### src/rtl/imem_loader.sv
// ============================================================================
// Module   : imem_loader
// Brief    : Boot image byte stream -> 32-bit little-endian instruction writes.
// Revision : 1.0 - initial release
// ============================================================================
`default_nettype none

module imem_loader #(
  parameter int          MEM_BYTES = 4096,
  parameter logic [31:0] BASE_ADDR = 32'hBFC00000
) (
  input  logic        clk,
  input  logic        rst,
  input  logic        start,
  input  logic        byte_valid,
  input  logic [7:0]  byte_data,
  output logic        byte_ready,
  output logic        WE,
  output logic [31:0] WA,
  output logic [31:0] WD,
  output logic        busy,
  output logic        done,
  output logic        err,
  output logic        cpu_hold
);

  localparam int CNT_W = $clog2(MEM_BYTES) + 1;
  localparam int OFS_W = $clog2(MEM_BYTES);
  localparam logic [CNT_W-1:0] CNT_ONE   = CNT_W'(1);
  localparam logic [31:0]      MAX_LEN   = 32'(MEM_BYTES);

  typedef enum logic [2:0] {
    S_IDLE = 3'd0,
    S_HDR  = 3'd1,
    S_DATA = 3'd2,
    S_DONE = 3'd3,
    S_ERR  = 3'd4
  } state_t;

  state_t           state_q, state_d;
  logic [1:0]       hdr_cnt_q, hdr_cnt_d;
  logic [31:0]      len_q, len_d;
  logic [CNT_W-1:0] byte_cnt_q, byte_cnt_d;
  logic [31:0]      acc_q, acc_d;
  logic             we_q, we_d;
  logic [31:0]      wa_q, wa_d;
  logic [31:0]      wd_q, wd_d;

  logic             xfer;
  logic [1:0]       lane;
  logic [31:0]      merged;
  logic [31:0]      len_new;
  logic             last_byte;
  logic [OFS_W-1:0] word_ofs;

  assign byte_ready = (state_q == S_HDR) || (state_q == S_DATA);
  assign xfer       = byte_valid && byte_ready;
  assign lane       = byte_cnt_q[1:0];
  assign merged     = acc_q | ({24'd0, byte_data} << {lane, 3'b000});
  // Header bytes enter at the top and shift down, so the first lands in [7:0].
  assign len_new    = {byte_data, len_q[31:8]};
  assign last_byte  = ((32'(byte_cnt_q) + 32'd1) == len_q);
  assign word_ofs   = {byte_cnt_q[OFS_W-1:2], 2'b00};

  always_comb begin
    state_d    = state_q;
    hdr_cnt_d  = hdr_cnt_q;
    len_d      = len_q;
    byte_cnt_d = byte_cnt_q;
    acc_d      = acc_q;
    we_d       = 1'b0;
    wa_d       = wa_q;
    wd_d       = wd_q;

    case (state_q)
      S_IDLE, S_DONE, S_ERR: begin
        if (start) begin
          state_d    = S_HDR;
          hdr_cnt_d  = 2'd0;
          len_d      = 32'd0;
          byte_cnt_d = '0;
          acc_d      = 32'd0;
        end
      end
      S_HDR: begin
        if (xfer) begin
          len_d     = len_new;
          hdr_cnt_d = hdr_cnt_q + 2'd1;
          if (hdr_cnt_q == 2'd3) begin
            byte_cnt_d = '0;
            acc_d      = 32'd0;
            if (len_new == 32'd0)       state_d = S_DONE;
            else if (len_new > MAX_LEN) state_d = S_ERR;
            else                        state_d = S_DATA;
          end
        end
      end
      S_DATA: begin
        if (xfer) begin
          byte_cnt_d = byte_cnt_q + CNT_ONE;
          if ((lane == 2'd3) || last_byte) begin
            we_d  = 1'b1;
            wa_d  = BASE_ADDR + 32'(word_ofs);
            wd_d  = merged;
            acc_d = 32'd0;
          end else begin
            acc_d = merged;
          end
          if (last_byte) state_d = S_DONE;
        end
      end
      default: state_d = S_IDLE;
    endcase
  end

  always_ff @(posedge clk) begin
    if (rst) begin
      state_q    <= S_IDLE;
      hdr_cnt_q  <= 2'd0;
      len_q      <= 32'd0;
      byte_cnt_q <= '0;
      acc_q      <= 32'd0;
      we_q       <= 1'b0;
      wa_q       <= 32'd0;
      wd_q       <= 32'd0;
    end else begin
      state_q    <= state_d;
      hdr_cnt_q  <= hdr_cnt_d;
      len_q      <= len_d;
      byte_cnt_q <= byte_cnt_d;
      acc_q      <= acc_d;
      we_q       <= we_d;
      wa_q       <= wa_d;
      wd_q       <= wd_d;
    end
  end

  assign WE       = we_q;
  assign WA       = wa_q;
  assign WD       = wd_q;
  assign busy     = (state_q == S_HDR) || (state_q == S_DATA);
  assign done     = (state_q == S_DONE);
  assign err      = (state_q == S_ERR);
  assign cpu_hold = (state_q != S_DONE);

endmodule

`default_nettype wire

### config.mk
export PLATFORM = ihp-sg13g2
export DESIGN_NAME = imem_loader
export DESIGN_NICKNAME = d
export VERILOG_FILES = /design/src/rtl/imem_loader.sv
export SDC_FILE = /design/constraint.sdc
export NUM_CORES = 1
export LEC_CHECK = 0
export ABC_AREA = 1
export BUFFER_PORTS_ARGS = -buffer_cell sg13g2_buf_2
export CORE_UTILIZATION = 35
export CTS_BUF_LIST = sg13g2_buf_4 sg13g2_buf_8
export CTS_CLUSTER_DIAMETER = 40
export CTS_CLUSTER_SIZE = 4
export DETAILED_ROUTE_END_ITERATION = 7
export GPL_TIMING_DRIVEN = 0
export PLACE_DENSITY = 0.63
export SLEW_MARGIN = 20
export SYNTH_ARGS = -nofsm -noshare
export SYNTH_HDL_FRONTEND = slang
export SYNTH_SLANG_ARGS = --single-unit
### constraint.sdc
create_clock -name clk -period 5 [get_ports clk]
set_input_delay 1 -clock clk [delete_from_list [all_inputs] [get_ports clk]]
set_output_delay 1 -clock clk [all_outputs]
set_load 0.005 [all_outputs]
# == After elaboration in Yosys (flattened, before gate mapping) ==
# Index checks and enable logic that the tools add are counted.
# Widths: inputs -> output; s select.
# totals
ff_bits,147
input_bits,12
output_inout_bits,70
wordCells,68
# op_classes
add_sub_neg,4
order_cmp,1
eq_ne,13
n_shift,1
n_mux,25
bitwise,3
n_reduce_logical,13
# ops
operator,count
$mux 32,6
$pmux 32 s3,1
$pmux 32 s2,1
$mux 13,4
$pmux 13 s3,1
$add 32x12->32 const A,1
$eq 14x32->1,1
$gt 32x13->1 const B,1
$logic_not 32->1,1
$or 32x32->32,1
$shl 8x5->32,1
$mux 3,7
$add 13x1->14 const B,1
$add 13x1->13 const B,1
$reduce_and 5->1,2
$pmux 3 s3,1
$ne 2x2->1 const B,4
$eq 3x2->1 const B,2
$reduce_and 3->1,2
$reduce_or 3->1,2
$eq 2x2->1 const B,2
$mux 2,2
$pmux 2 s2,1
$eq 3x1->1 const B,1
11 further kinds,13

# == Depth between registers and ports, before layout ==
# logic_depth
word_depth,6
ltp_mapped,20
depth_no_buf,16

# == Worst setup path before layout ==
# No wires, ideal clock.
# synth_timing
path_kind,in2reg
start,input port byte_valid
end,register acc_q[10]
setup_ns,0.126
arrival_time_ns,1.745
required_ns,4.874
setup_slack_ns,3.129
cell_stages,7
n_path_buf,2
cell_sequence,inv_1 -> nand2_1 -> nand3_1 -> a21oi_1 -> buf_1 -> buf_1 -> a21oi_1
# synth_via
elab_chain_len,3
elab_cells_between_ends,4
cone_classes,eq/ne (2); reduce/logical (2)
# synth_lines
element,line,rtl
start: declaration,15,"input logic byte_valid,"
$logic_and 1x1->1 (*),57,assign xfer = byte_valid && byte_ready;
$ne 2x2->1 (no source line),--,
$reduce_and 5->1 (no source line) (*),--,
end signal: assignment,122,acc_q <= 32'd0;
end signal: assignment,131,acc_q <= acc_d;
end: declaration,44,"logic [31:0] acc_q, acc_d;"
# Every way passes the cells marked *; elsewhere a longest branch is shown, timed or not.
# A chain may end at the register's enable or synchronous reset.

# == Worst setup path in the final report ==
# layout_timing
start,register byte_cnt_q[0]
end,"register wd_q[12], in the netlist WD[12]"
# layout_via
elab_chain_len,4
elab_cells_between_ends,7
cone_classes,add/sub (1); eq/ne (2); shift (1); bitwise (1); reduce/logical (2)
# layout_lines
element,line,rtl
start: declaration,43,"logic [CNT_W-1:0] byte_cnt_q, byte_cnt_d;"
start signal: assignment,130,byte_cnt_q <= byte_cnt_d;
$add 13x1->14,62,assign last_byte = ((32'(byte_cnt_q) + 32'd1) == len_q);
$eq 14x32->1,62,
$logic_or 1x1->1,101,if ((lane == 2'd3) || last_byte) begin
$reduce_and 3->1 (no source line),--,
end signal: assignment,134,wd_q <= wd_d;
end: declaration,47,"logic [31:0] wd_q, wd_d;"
# Parallel ways exist; a longest one is shown, timed or not.

==> qor.txt <==
setup bufs post-CTS = 0
Post-DP HPWL = 19,690 microns
Clock Tree Buf Depth = 3
Crit. End Element = flip-flop
Tmin final = 2498 ps
type of origin of the critical path = flip-flop
cell with the most instances after synthesis = dfrbpq_1
final setup fails = 0
CP Max Fanout = 8
Peak VDD IR = 2.025 mV
clk sinks = 126
Hold WS = 273.8 ps
post-synth top area share = 50.85%
WP data required = 5180 ps
setup TNS = 0 ps
final hold violations = 0
share of cells above drive strength 1 = 19.93%
Die X = 221.2 microns
Yosys reg bits = 126
sequential element share of the synthesized area = 50.85%
Setup Crit Path Kind = flip-flop to flip-flop
site row count = 48
PortBufs = 67
largest net degree at the start of global routing = 17
root buf cell = buf_8
Worst Tran Pin Value = 339.6 ps
core area = 0.03370 sq mm
io pins = 82
average size of a mapped cell = 15.54 sq um
vias in the first global route = 6,087
ys flop type = dfrbpq_1
Residual DRC = 0
tapcell count = 0
# fillers = 2,076
P per Cell Area = 190.7 mW/mm^2
max frequency = 400.3 MHz
CTS tree = done
Post-Route Utilization = 45.27%
drt pass-1 iters = 5
post_cts resized = 0
P_leak = 1229 nW
status = finished, violations left
crit path DAT = 2670 ps
GPL Wtd Cong = 0.4524
Num CTS Buffers = 49
final WL = 25,650 microns
DIE HEIGHT = 221.2 microns
Syn-to-layout area delta = 25.68%
Clock Skews = 6.968 ps
final net count = 1,096
design area = 0.01526 sq mm
top post-synthesis cells by count = dfrbpq_1 (126), nand2_1 (108), nor2_1 (93)
clock-pin slew on the worst setup and hold paths = 20 ps
die area = 0.04895 sq mm
Mapped Cells = 781
footprint of the multi-input gates = 0.004953 sq mm
top cells by area, synth = dfrbpq_1 (51%), nand2_1 (6.5%), nor2_1 (5.6%)
failing checks = max-fanout violations
cell type with the largest total area after synthesis = dfrbpq_1
Synth cell types = 28
fin crit share = 49.96%
yosys warns = 1
Initial Utilization = 36.02%
max-slew violation count = 0
first-pass GRT wire length = 39,790 microns
Antenna Nets Post-Route = 0
via count = 5,799
worst skew pair latency = 300 ps
power consumption = 2.910 mW
Worst slew margin = 86.46%
max-fanout violation count = 1
grt total ovfl = 0
GRT Total Usage = 7.126%
n_diodes = 0
initial antenna violation count = 0
H-tree Lvls = 5
CTS Hold Bufs = 0
mapped cell area = 0.01214 sq mm
FF+latch area = 0.006173 sq mm
routed vias/inst = 5.350
Wirelength per Cell = 23.66 microns
drt initial violations = 262
max-cap viol count = 0
Worst Hold Class = flip-flop to flip-flop
dpl cell area = 0.01409 sq mm
RSZ-0062 raised after global routing = no
## routing by layer
layer   up-vias  routed length, microns  global-route usage, %
Metal1     3119                       -                      -
Metal2     2587                   13360                  16.90
Metal3       93                   11700                  11.83
Metal4        0                     594                 0.2694
Metal5        -                       0                      0
## flip-flops by register name (all words and copies together) (netlist names)
register and count:
len_q 32, hdr_cnt_q 2, WE 1, acc_q 32
WA 11, WD 32, state_q 3, byte_cnt_q 13
## placed cells by master (no fill, tap or decap), drive strengths merged
cell,Yosys,layout
inv,51,53
nand2b,46,46
nand2,113,113
and2,2,2
a21oi,74,74
nor2b,46,46
tiehi,1,126
nor3,9,9
nand3,56,56
nand4,5,5
o21ai,30,30
nor2,94,94
nor4,6,6
xor2,1,1
xnor2,6,6
dfrbpq,126,126
a21o,1,1
tielo,1,13
buf,73,237
a22oi,40,40
## cell families after synthesis
kind of cell | share of synthesized area, %
simple gates | 28.50
compound gates | 11.45
flops | 50.85
buf+inv | 8.236
xor+xnor | 0.8370
other cells | 0.1196
## layout make-up
cell class                 count  share of cell area, %
inverter                      51                  1.819
sequential                   126                  40.46
buffer                        73                  4.733
clock buffer                  49                  7.575
multi-input combinational    529                  32.47
timing repair buffer         115                  6.267
clock inverter                 2                0.07135
tie                          139                  6.612
## path summary, 6_finish.rpt
kind	startpoint	to	slack [ps]	cells past startpoint
hold reg to reg	acc_q[25]$_SDFFE_PP0P_	acc_q[25]$_SDFFE_PP0P_	270	2
setup / recovery	byte_cnt_q[0]$_SDFFE_PP0P_	WD[12]$_SDFFE_PP0P_	2500	18
hold / removal	acc_q[25]$_SDFFE_PP0P_	acc_q[25]$_SDFFE_PP0P_	270	2
setup reg to reg	byte_cnt_q[0]$_SDFFE_PP0P_	WD[12]$_SDFFE_PP0P_	2500	18
## through the flow
step	cells	setup WS, ps
finish	1084	2502
global placement	985	2631
CTS	1084	2491
global route	1084	2188
floorplan	918	3129
detailed placement	1033	2487
## critical path, stage by stage, from the launching register on
cell      delay [ps]
dfrbpq_1         190
buf_8             90
nand3_1          170
nor3_2           170
nand4_1          210
nor3_2           130
nand4_1          240
nand2_1           80
nand2_1           60
nor2_1            70
nand3_1          180
nand2_2           70
buf_8             90
nand2_2           50
buf_8            110
buf_16            80
buf_1            190
nand2b_2          50
nor2b_2          110
## where the power goes
group | switching, mW | internal (mW) | total, mW
clock | 0.343 | 0.716 | 1.06
combinational | 0.281 | 0.123 | 0.403
sequential | 0.0172 | 1.43 | 1.45
total | 0.641 | 2.27 | 2.91
Note: power is estimated with default switching activity, not from simulation.
